[config.mk]
export PLATFORM = ihp-sg13g2
export DESIGN_NAME = adder_error_monitor
export DESIGN_NICKNAME = d
export VERILOG_FILES = /design/src/rtl/adder_error_monitor.sv
export SDC_FILE = /design/constraint.sdc
export NUM_CORES = 1
export LEC_CHECK = 0
export BUFFER_PORTS_ARGS = -buffer_cell sg13g2_buf_2
export CAP_MARGIN = 10
export CORE_MARGIN = 25
export CORE_UTILIZATION = 55
export CTS_BUF_LIST = sg13g2_buf_8
export CTS_CLUSTER_DIAMETER = 120
export DETAILED_ROUTE_END_ITERATION = 10
export PLACE_DENSITY = 0.88
export SLEW_MARGIN = 20
export SYNTH_ARGS = -nofsm -noshare
export SYNTH_HDL_FRONTEND = slang
export SYNTH_SLANG_ARGS = --single-unit
[constraint.sdc]
create_clock -name clk -period 2.2 [get_ports clk]
set_input_delay 0.22 -clock clk [delete_from_list [all_inputs] [get_ports clk]]
set_output_delay 0.22 -clock clk [all_outputs]
set_load 0.03 [all_outputs]
[src/rtl/adder_error_monitor.sv]
// adder_error_monitor: accumulates mismatch count, summed and max error distance of exact vs approximate sums
module adder_error_monitor #(
    parameter int WIDTH = 17,
    parameter int CNT_W = 16,
    parameter int ACC_W = 32
) (
    input  logic             clk,
    input  logic             rst_n,
    input  logic             start,
    input  logic [CNT_W-1:0] num_samples,
    input  logic             in_valid,
    output logic             in_ready,
    input  logic [WIDTH-1:0] exact_sum,
    input  logic [WIDTH-1:0] approx_sum,
    output logic             busy,
    output logic             done,
    output logic [CNT_W-1:0] err_count,
    output logic [ACC_W-1:0] sum_ed,
    output logic [WIDTH-1:0] max_ed
);
    typedef enum logic [1:0] {IDLE, RUN, DRAIN, DONE} state_t;
    state_t state_q, state_d;
    logic [CNT_W-1:0] target_q, target_d, cnt_q, cnt_d, err_q, err_d;
    logic [ACC_W-1:0] sum_q, sum_d;
    logic [WIDTH-1:0] max_q, max_d, diff_q, diff_d;
    logic mis_q, mis_d, v1_q, v1_d, ready_q, ready_d, accept;
    logic [WIDTH:0] sub;
    logic [ACC_W:0] sum_ext;
    always_comb begin
        accept = in_valid & ready_q;
        sub = {1'b0, exact_sum} - {1'b0, approx_sum};
        diff_d = sub[WIDTH] ? WIDTH'(-sub) : sub[WIDTH-1:0];
        mis_d = |diff_d;
        v1_d = accept;
        sum_ext = {1'b0, sum_q} + (ACC_W+1)'(diff_q);
        state_d = state_q;
        target_d = target_q;
        cnt_d = accept ? cnt_q + 1'b1 : cnt_q;
        err_d = v1_q ? err_q + CNT_W'(mis_q) : err_q;
        sum_d = !v1_q ? sum_q : sum_ext[ACC_W] ? '1 : sum_ext[ACC_W-1:0];
        max_d = v1_q && diff_q > max_q ? diff_q : max_q;
        case (state_q)
            IDLE, DONE: if (start) begin
                target_d = num_samples;
                cnt_d = '0;
                err_d = '0;
                sum_d = '0;
                max_d = '0;
                state_d = num_samples == '0 ? DONE : RUN;
            end
            RUN: if (accept && cnt_q == target_q - 1'b1) state_d = DRAIN;
            DRAIN: state_d = DONE;
            default: ;
        endcase
        ready_d = state_d == RUN;
    end
    always_ff @(posedge clk) begin
        if (!rst_n) begin
            state_q <= IDLE;
            target_q <= '0;
            cnt_q <= '0;
            err_q <= '0;
            sum_q <= '0;
            max_q <= '0;
            diff_q <= '0;
            mis_q <= 1'b0;
            v1_q <= 1'b0;
            ready_q <= 1'b0;
        end else begin
            state_q <= state_d;
            target_q <= target_d;
            cnt_q <= cnt_d;
            err_q <= err_d;
            sum_q <= sum_d;
            max_q <= max_d;
            diff_q <= diff_d;
            mis_q <= mis_d;
            v1_q <= v1_d;
            ready_q <= ready_d;
        end
    end
    assign in_ready = ready_q;
    assign busy = state_q == RUN || state_q == DRAIN;
    assign done = state_q == DONE;
    assign err_count = err_q;
    assign sum_ed = sum_q;
    assign max_ed = max_q;
endmodule

==> flow_summary_export.csv, run 1 <==
group,metric,value,unit
clocking,clk_path_buf_depth,3,
logic_synthesis,syn_inst,1093,
placement,dp_hpwl,25.7,mm
sta,period_share,95.3,%
clocking,cts_tree,"done",
sta,tightest_slew,0.300,ns
power,cellPowerDensity,337,mW/mm2
critical_path,cp-start-kind,"register",
logic_synthesis,synthesis.area,0.0153,mm2
critical_path,critPathMaxFanout,6,
route,vias_per_cell,5.90,
placement,io_buffer_count,121,
status,status,"complete, but fails checks",
power,leakagePower,629,nW
logic_synthesis,synth_top_area_share,38.2,%
logic_synthesis,synth_top_cell_by_area,"dfrbpq_1",
route,firstDrtPassIters,5,
logic_synthesis,synth_most_common_cell,"dfrbpq_1",
critical_path,end_kind,"register",
global_route,grt_max_degree,17,
logic_synthesis,synth_common_cells,"dfrbpq_1, a21oi_1, nand2_1, nor2_1, o21ai_1",
logic_synthesis,ys_ff_latch,119,
route,routed_wl,32.5,mm
logic_synthesis,ys_types,45,
sta,slew-limit-headroom,88.0,%
sta,max_freq,0.477,GHz
sta,maxSlewViolCount,0,
clocking,cts_made_buffers,49,
floorplan,design.core.area,0.0270,mm2
clocking,cts_root_buf,"buf_8",
route,post_drt_wl_per_cell,23.1,um
global_route,grt_pass1_wl,50.8,mm
clocking,clock_sinks,119,
clocking,h-tree-depth,5,
sta,hold_viol,0,
critical_path,required,2.39,ns
floorplan,rows,43,
clocking,clk_latency,0.30,ns
layout,antenna_cells,0,
clocking,clk_pin_slew_worst_paths,0.02,ns
layout,area_growth,21.1,%
layout,drive_above_1_share,15.4,%
route,drc,0,
sta,period_minus_slack,2.10,ns
global_route,grt_pass1_vias,8066,
floorplan,die_h,217,um
route,num_vias,8286,
global_route,grt-ovfl-total,0,
placement,place_congestion,0.553,
global_route,antenna_found_initial,0,
floorplan,die_w,217,um
floorplan,dieArea,0.0469,mm2
logic_synthesis,avgSynthCellArea,14.0,um2
run,maxCapViolCount,0,
power,max-vdd-ir-drop,6.00,mV
floorplan,tap_cells,0,
critical_path,worstPathArrival,2.28,ns
logic_synthesis,yosys_warnings,1,
layout,nets,1451,
route,drt_iter0_markers,563,
logic_synthesis,synth-main-ff-cell,"dfrbpq_1",
route,ant_nets,0,
sta,holdWs,0.0933,ns
floorplan,io_pins,122,
hold_path,hold_path.class,"in -> reg",
global_route,grt_use_total,8.96,%
floorplan,start_util,56.6,%
status,violations,"max-fanout violations",
sta,setup_viol,0,
critical_path,worstSetupPathType,"reg -> reg",
sta,fanout_violations,1,
logic_synthesis,synthTopCellsByArea,"dfrbpq_1, xnor2_1, a21oi_1, nand2_1, nor2_1",
clocking,postCtsHoldBufs,0,
sta,skew,0.0110,ns
layout,post-route-util,68.5,%
sta,tns,0,ns
logic_synthesis,yosysSeqAreaShare,38.2,%
## flip-flops by register name, summed over array words and instances, names as in the netlist
register,count
sum_ed,32
cnt_q,16
target_q,16
diff_q,17
max_ed,17
state_q,2
in_ready,1
mis_q,1
v1_q,1
err_count,16
## critical path, stage by stage, from the launching register on
cell and delay (ns):
dfrbpq_1 0.23, or4_1 0.30, nor4_1 0.18, nor2b_1 0.24, nand2_1 0.18, nor3_2 0.19, nand3_1 0.14, o21ai_1 0.07
o21ai_1 0.07, nor3_1 0.24, o21ai_1 0.12, inv_1 0.04
## cells in the final DEF (no fill, tap or decap), types with 12 or more instances in the layout
cell type and instances:
dfrbpq_1 117, nor3_1 42, nand3_1 46, a21oi_1 100, nand2_1 98, nor2b_1 36
buf_1 86, a221oi_1 31, a21o_1 18, buf_2 126, tiehi 119, xor2_1 29
and2_1 30, and3_1 12, inv_1 64, o21ai_1 76, nor2_1 96, nand2b_1 40
nor4_1 15, buf_8 51, xnor2_1 63, nand4_1 25
## cell type report
type / instances / area [um2]
clock inverter: 9 / 49.0
sequential: 119 / 5830
timing repair buffer: 216 / 1840
inverter: 60 / 361
fill: 1344 / 8500
multi-input combinational: 832 / 8390
clock buffer: 49 / 1160
tie: 119 / 864
## final timing paths
path / from / endpoint / slack [ns] / cells past startpoint
worst min register to register: in_ready / v1_q / 0.31 / 2
worst max-delay path: target_q[0] / state_q[1] / 0.10 / 11
worst max register to register: target_q[0] / state_q[1] / 0.10 / 11
worst min-delay path: in_valid / v1_q / 0.09 / 3
## logic make-up after synthesis
kind of cell           Yosys count  synth area share [%]
flip-flops                     119                  38.2
buffers and inverters          141                  7.14
XOR/XNOR                        92                  8.74
AND/OR/NAND/NOR                495                  29.2
AO/OA/AOI/OAI                  239                  16.0
other                            1                0.0475
multiplexers                     6                 0.713
## per-stage QoR
| stage | power (mW) | worst slack, ns | area [um2] | std cells |
|---|---|---|---|---|
| floorplan | 3.64 | 0.120 | 16100 | 1211 |
| global placement | 3.80 | -0.00552 | 17200 | 1336 |
| detailed placement | 3.83 | -0.127 | 17200 | 1336 |
| CTS | 6.23 | 0.0120 | 18400 | 1394 |
| global route | 6.46 | -0.00807 | 18500 | 1404 |
| finish | 6.23 | 0.104 | 18500 | 1404 |
## routing by layer
layer   wire (um)  GRT usage, %  vias to the layer above
Metal4       1440         0.101                        0
Metal5          0             0                        -
Metal3      14000          14.0                      279
Metal2      17100          22.6                     3663
Metal1          -             -                     4344
## where the power goes
part / internal [mW] / switching, mW
sequential: 3.03 / 0.0742
clock: 1.64 / 0.761
combinational: 0.301 / 0.426
## repair_timing
action | 4_1_cts | 5_1_grt
setup buffers | 0 | 10
setup endpoints to repair | 0 | 46
resized for setup | 0 | 10
endpoints found under the hold margin | 0 | 0
Note: power is estimated with default switching activity, not from simulation.
==> run 2, diff against run 1 <==
--- a/config.mk
+++ b/config.mk
@@ -7,12 +7,14 @@
 export LEC_CHECK = 0
 export BUFFER_PORTS_ARGS = -buffer_cell sg13g2_buf_2
 export CAP_MARGIN = 10
+export CELL_PAD_IN_SITES_DETAIL_PLACEMENT = 1
+export CELL_PAD_IN_SITES_GLOBAL_PLACEMENT = 2
 export CORE_MARGIN = 25
-export CORE_UTILIZATION = 55
+export CORE_UTILIZATION = 34
 export CTS_BUF_LIST = sg13g2_buf_8
 export CTS_CLUSTER_DIAMETER = 120
 export DETAILED_ROUTE_END_ITERATION = 10
-export PLACE_DENSITY = 0.88
+export PLACE_DENSITY = 0.86
 export SLEW_MARGIN = 20
 export SYNTH_ARGS = -nofsm -noshare
 export SYNTH_HDL_FRONTEND = slang
==> flow_summary_export.csv, run 2 (synthesis results as in run 1) <==
group,metric,value,unit
layout,drive_above_1_share,16.2,%
floorplan,design.core.area,0.0439,mm2
power,p_int,4.99,mW
floorplan,start_util,34.8,%
placement,place_ws,-0.0964,ns
layout,nets,1478,
power,power.net_switching,1.30,mW
sta,layout_setup_ws,0.109,ns
power,cellPowerDensity,334,mW/mm2
global_route,grt_util_metal3,11.3,%
floorplan,rows,55,
global_route,busiest_layer,"Metal2",
clocking,cts_made_buffers,49,
placement,dp_hpwl,28.9,mm
critical_path,cp-start-kind,"register",
route,ant_nets,0,
floorplan,dieArea,0.0686,mm2
route,wl_metal3,16.3,mm
status,violations,"max-fanout violations",
hold_path,hold_path.class,"in -> reg",
layout,area_growth,23.3,%
clocking,h-tree-depth,5,
sta,slew-limit-headroom,84.9,%
route,post_drt_wl_per_cell,25.0,um
route,drc,0,
sta,setup_viol,0,
global_route,gr-usage-metal4,0.0314,%
critical_path,critPathMaxFanout,7,
sta,hold_viol,0,
global_route,grt_use_metal2,16.7,%
power,leakagePower,1510,nW
route,wl_metal2,19.0,mm
layout,largest_reg_flops,32,
critical_path,end_kind,"register",
power,combPwrFrac,12.3,%
sta,skew,0.0128,ns
placement,io_buffer_count,121,
sta,maxSlewViolCount,0,
hold_path,holdPathStages,3,
layout,mostFrequentLayoutCells,"buf_2, tiehi, dfrbpq_1",
route,routed_wl,35.8,mm
route,drt_iter0_markers,372,
global_route,grt_pass1_wl,56.0,mm
sta,period_share,95.0,%
critical_path,slowest_stage,"dfrbpq_2",
sta,period_minus_slack,2.09,ns
power,p_clk_share,38.5,%
sta,fanout_violations,1,
floorplan,io_pins,122,
layout,antenna_cells,0,
power,fin_total_pwr,6.29,mW
critical_path,worstSetupPathType,"reg -> reg",
power,seqPwrFrac,49.3,%
route,num_vias,8111,
run,maxCapViolCount,0,
status,status,"complete, but fails checks",
floorplan,tap_cells,0,
route,vias_per_cell,5.67,
power,sw_frac_of_total,20.6,%
placement,place_congestion,0.538,
floorplan,die_h,262,um
route,firstDrtPassIters,4,
sta,rsz0062_at_grt,"yes",
critical_path,worstPathArrival,2.27,ns
layout,final_common_cell,"buf_2",
global_route,grt_max_degree,17,
global_route,grt-ovfl-total,0,
power,max-vdd-ir-drop,9.13,mV
global_route,grt_use_total,6.88,%
global_route,grt_pass1_vias,8588,
floorplan,die_w,262,um
clocking,cts_root_buf,"buf_8",
critical_path,r2r_cells,14,
critical_path,cpPeakStageDelay,0.22,ns
global_route,antenna_found_initial,0,
critical_path,worstPathCellList,"buf_4 -> nand2b_1 -> nand4_1 -> o21ai_1 -> o21ai_1 -> a22oi_1 -> o21ai_1 -> a221oi_1 -> o21ai_1 -> a221oi_1 -> buf_4 -> buf_1 -> mux2_1 -> nor2_1",
clocking,clk_latency,0.30,ns
critical_path,cpMostUsedCell,"o21ai_1",
sta,tightest_slew,0.378,ns
route,wl_metal4,489,um
clocking,cts_tree,"done",
clocking,clk_path_buf_depth,3,
critical_path,required,2.38,ns
sta,max_freq,0.478,GHz
clocking,clk_pin_slew_worst_paths,0.03,ns
clocking,clock_sinks,119,
-- run 2: cell types whose count changed in the layout (fill, tap and decap cells not counted), sizes merged --
cell,previous run,this run
buf,265,292
-- run 2: path summary, 6_finish.rpt --
kind / from / to / slack [ns]
worst max-delay path: diff_q[2] / max_ed[7] / 0.11
worst min-delay path: rst_n / state_q[1] / 0.07
worst max register to register: diff_q[2] / max_ed[7] / 0.11
worst min register to register: sum_ed[20] / sum_ed[20] / 0.30
-- run 2: what timing repair did --
action                                  in CTS  in global routing
endpoints found under the setup margin       2                 44
hold buffers                                 0                  0
resized for setup                            1                 11
setup buffers                                0                  8
pin swaps                                    0                  7
-- run 2: cell type report --
cell class | instances | area [um2]
clock buffer | 49 | 1160
clock inverter | 9 | 49.0
fill | 3257 | 25100
inverter | 60 | 361
multi-input combinational | 832 | 8390
sequential | 119 | 5840
tie | 119 | 864
timing repair buffer | 243 | 2180
-- run 2: worst max-delay path, delay by kind of cell, from the launching register on --
kind,cells,cell delay [ns]
AO/OA/AOI/OAI,7,0.93
buffers and inverters,3,0.40
flip-flops,1,0.22
AND/OR/NAND/NOR,3,0.25
multiplexers,1,0.17
-- run 2: power by group through the flow --
stage	clock, mW	combinational (mW)	sequential (mW)
CTS	2.48	0.765	3.10
global route	2.60	0.865	3.11
global placement	0	0.742	3.12
floorplan	0	0.568	3.07
finish	2.42	0.771	3.10
detailed placement	0	0.761	3.12
-- run 2: layer usage --
metal   part of all wire [%]  vias to the layer above
Metal3                    46                       92
Metal4                   1.4                        0
Metal1                     -                     4396
Metal5                     0                        -
Metal2                    53                     3623
-- run 2: per-stage QoR --
stage	util (%)	cell area, um2	hold WS [ns]	std cells	setup TNS, ns
final	42.9	18800	0.0704	1431	0
after global routing	42.9	18800	0.0324	1431	-0.240
after CTS	42.6	18700	0.0466	1423	0
after detailed placement	39.9	17500	0.300	1365	-0.907
after global placement	39.9	17500	0.291	1365	-0.0123
after floorplan	-	16100	0.283	1211	0
==> run 3, diff against run 2 <==
--- a/config.mk
+++ b/config.mk
@@ -7,14 +7,12 @@
 export LEC_CHECK = 0
 export BUFFER_PORTS_ARGS = -buffer_cell sg13g2_buf_2
 export CAP_MARGIN = 10
-export CELL_PAD_IN_SITES_DETAIL_PLACEMENT = 1
-export CELL_PAD_IN_SITES_GLOBAL_PLACEMENT = 2
 export CORE_MARGIN = 25
-export CORE_UTILIZATION = 34
+export CORE_UTILIZATION = 50
 export CTS_BUF_LIST = sg13g2_buf_8
 export CTS_CLUSTER_DIAMETER = 120
 export DETAILED_ROUTE_END_ITERATION = 10
-export PLACE_DENSITY = 0.86
+export PLACE_DENSITY = 0.81
 export SLEW_MARGIN = 20
 export SYNTH_ARGS = -nofsm -noshare
 export SYNTH_HDL_FRONTEND = slang
==> flow_summary_export.csv, run 3 (synthesis results as in run 1) <==
group,metric,value,unit
status,status,"complete, but fails checks",
status,violations,"max-fanout violations",
layout,nets,1449,
sta,maxSlewViolCount,0,
placement,place_inst,1337,
placement,dp_hpwl,25.2,mm
critical_path,worstPathArrival,2.27,ns
critical_path,cp-start-kind,"register",
hold_path,holdPathStages,3,
global_route,grt_max_degree,17,
critical_path,r2r_end,"sum_ed[25]",
power,max-vdd-ir-drop,5.14,mV
power,cellPowerDensity,336,mW/mm2
clocking,postCtsHoldBufs,0,
sta,tns,0,ns
route,drt_iter0_markers,442,
sta,hold_viol,0,
power,sw_frac_of_total,20.1,%
clocking,clk_path_buf_depth,3,
route,post_drt_wl_per_cell,22.5,um
floorplan,die_w,225,um
layout,postLayoutCellArea,0.0185,mm2
clocking,clock_sinks,119,
sta,skew,0.0100,ns
sta,max_freq,0.478,GHz
critical_path,rrSetupSlack,0.11,ns
layout,stdcell_count,1402,
critical_path,end_kind,"register",
layout,mostFrequentLayoutCells,"buf_2, dfrbpq_1, tiehi",
layout,final_common_cell,"buf_2",
clocking,clk_pin_slew_worst_paths,0.02,ns
route,num_vias,8074,
critical_path,critPathMaxFanout,6,
sta,period_share,95.2,%
global_route,grt_pass1_wl,49.6,mm
critical_path,r2r_cells,14,
clocking,cts_tree,"done",
route,firstDrtPassIters,5,
layout,largest_reg_flops,32,
critical_path,required,2.38,ns
power,p_int,4.97,mW
route,vias_per_cell,5.76,
global_route,antenna_found_initial,0,
route,drc,0,
layout,antenna_cells,0,
floorplan,die_h,225,um
sta,period_minus_slack,2.09,ns
route,ant_nets,0,
floorplan,start_util,51.5,%
floorplan,rows,45,
placement,io_buffer_count,121,
route,routed_wl,31.6,mm
layout,area_growth,21.3,%
power,p_clk_share,38.5,%
clocking,cts_made_buffers,49,
global_route,grt_pass1_vias,7967,
global_route,grt_use_total,8.15,%
hold_path,hold_path.class,"in -> reg",
power,leakagePower,787,nW
sta,fanout_violations,1,
power,seqPwrFrac,49.8,%
layout,drive_above_1_share,15.7,%
floorplan,design.core.area,0.0296,mm2
global_route,grt-ovfl-total,0,
floorplan,tap_cells,0,
critical_path,r2r-start,"diff_q[0]",
sta,tightest_slew,0.324,ns
placement,place_congestion,0.550,
placement,dpl_cell_area,0.0172,mm2
clocking,clk_latency,0.30,ns
hold_path,hold_start,"num_samples[8]",
clocking,h-tree-depth,5,
run,maxCapViolCount,0,
sta,slew-limit-headroom,87.1,%
power,combPwrFrac,11.7,%
critical_path,worstSetupPathType,"reg -> reg",
power,power.net_switching,1.25,mW
sta,setup_viol,0,
sta,layout_setup_ws,0.106,ns
placement,place_ws,-0.173,ns
hold_path,holdPathEnd,"target_q[8]",
floorplan,dieArea,0.0505,mm2
floorplan,io_pins,122,
clocking,cts_root_buf,"buf_8",
## run 3: cell count changes in the layout (fill, tap and decap cells not counted), moves of 3 or more
cell	previous run	this run
dfrbpq_1	116	119
dfrbpq_2	3	0
buf_8	57	54
buf_1	98	78
buf_4	6	2
## run 3: worst max path at each step
stage,slack (ns),cells after the start,endpoint,startpoint
final,0.11,14,sum_ed[25],diff_q[0]
after CTS,0.001,11,sum_ed[30],diff_q[0]
after floorplan,0.12,14,diff_q[15],exact_sum[1]
after global placement,-0.001,14,diff_q[4],exact_sum[0]
after global routing,-0.008,14,sum_ed[25],diff_q[0]
after detailed placement,-0.17,14,diff_q[8],exact_sum[0]
## run 3: power by group through the flow
stage / combinational, mW / sequential (mW) / clock [mW]
finish: 0.729 / 3.10 / 2.39
global route: 0.808 / 3.11 / 2.54
CTS: 0.715 / 3.10 / 2.42
detailed placement: 0.711 / 3.12 / 0
global placement: 0.692 / 3.12 / 0
floorplan: 0.568 / 3.07 / 0
## run 3: metal layers
metal / up-vias / GRT usage [%] / wire length, um
Metal5: - / 0 / 0
Metal3: 164 / 13.5 / 14500
Metal4: 0 / 0.137 / 692
Metal1: 4338 / - / -
Metal2: 3572 / 19.5 / 16400
## run 3: through the flow
step                      hold slack [ns]  util, %  power [mW]
after global routing               0.0674     62.5        6.45
after floorplan                     0.283        -        3.64
after global placement              0.290     58.1        3.81
final                               0.101     62.5        6.22
after CTS                          0.0802     62.2        6.24
after detailed placement            0.313     58.1        3.83
## run 3: repair_timing
item	CTS	global route
endpoints found under the setup margin	0	45
resized for setup	0	9
setup buffers	0	7
## run 3: worst max-delay path, stage by stage, from the launching register on
cell	delay (ns)
dfrbpq_1	0.24
a21oi_1	0.09
o21ai_1	0.14
a221oi_1	0.12
or3_1	0.19
a221oi_1	0.16
buf_2	0.13
nor4_2	0.06
o21ai_1	0.12
a21oi_2	0.11
buf_4	0.11
nor3_2	0.18
nor2b_1	0.17
and3_1	0.14
nor3_1	0.04
## run 3: cell type report
class / count / area, um2
clock inverter: 9 / 49.0
multi-input combinational: 832 / 8390
fill: 1605 / 11100
clock buffer: 49 / 1160
timing repair buffer: 214 / 1880
inverter: 60 / 361
sequential: 119 / 5830
tie: 119 / 864
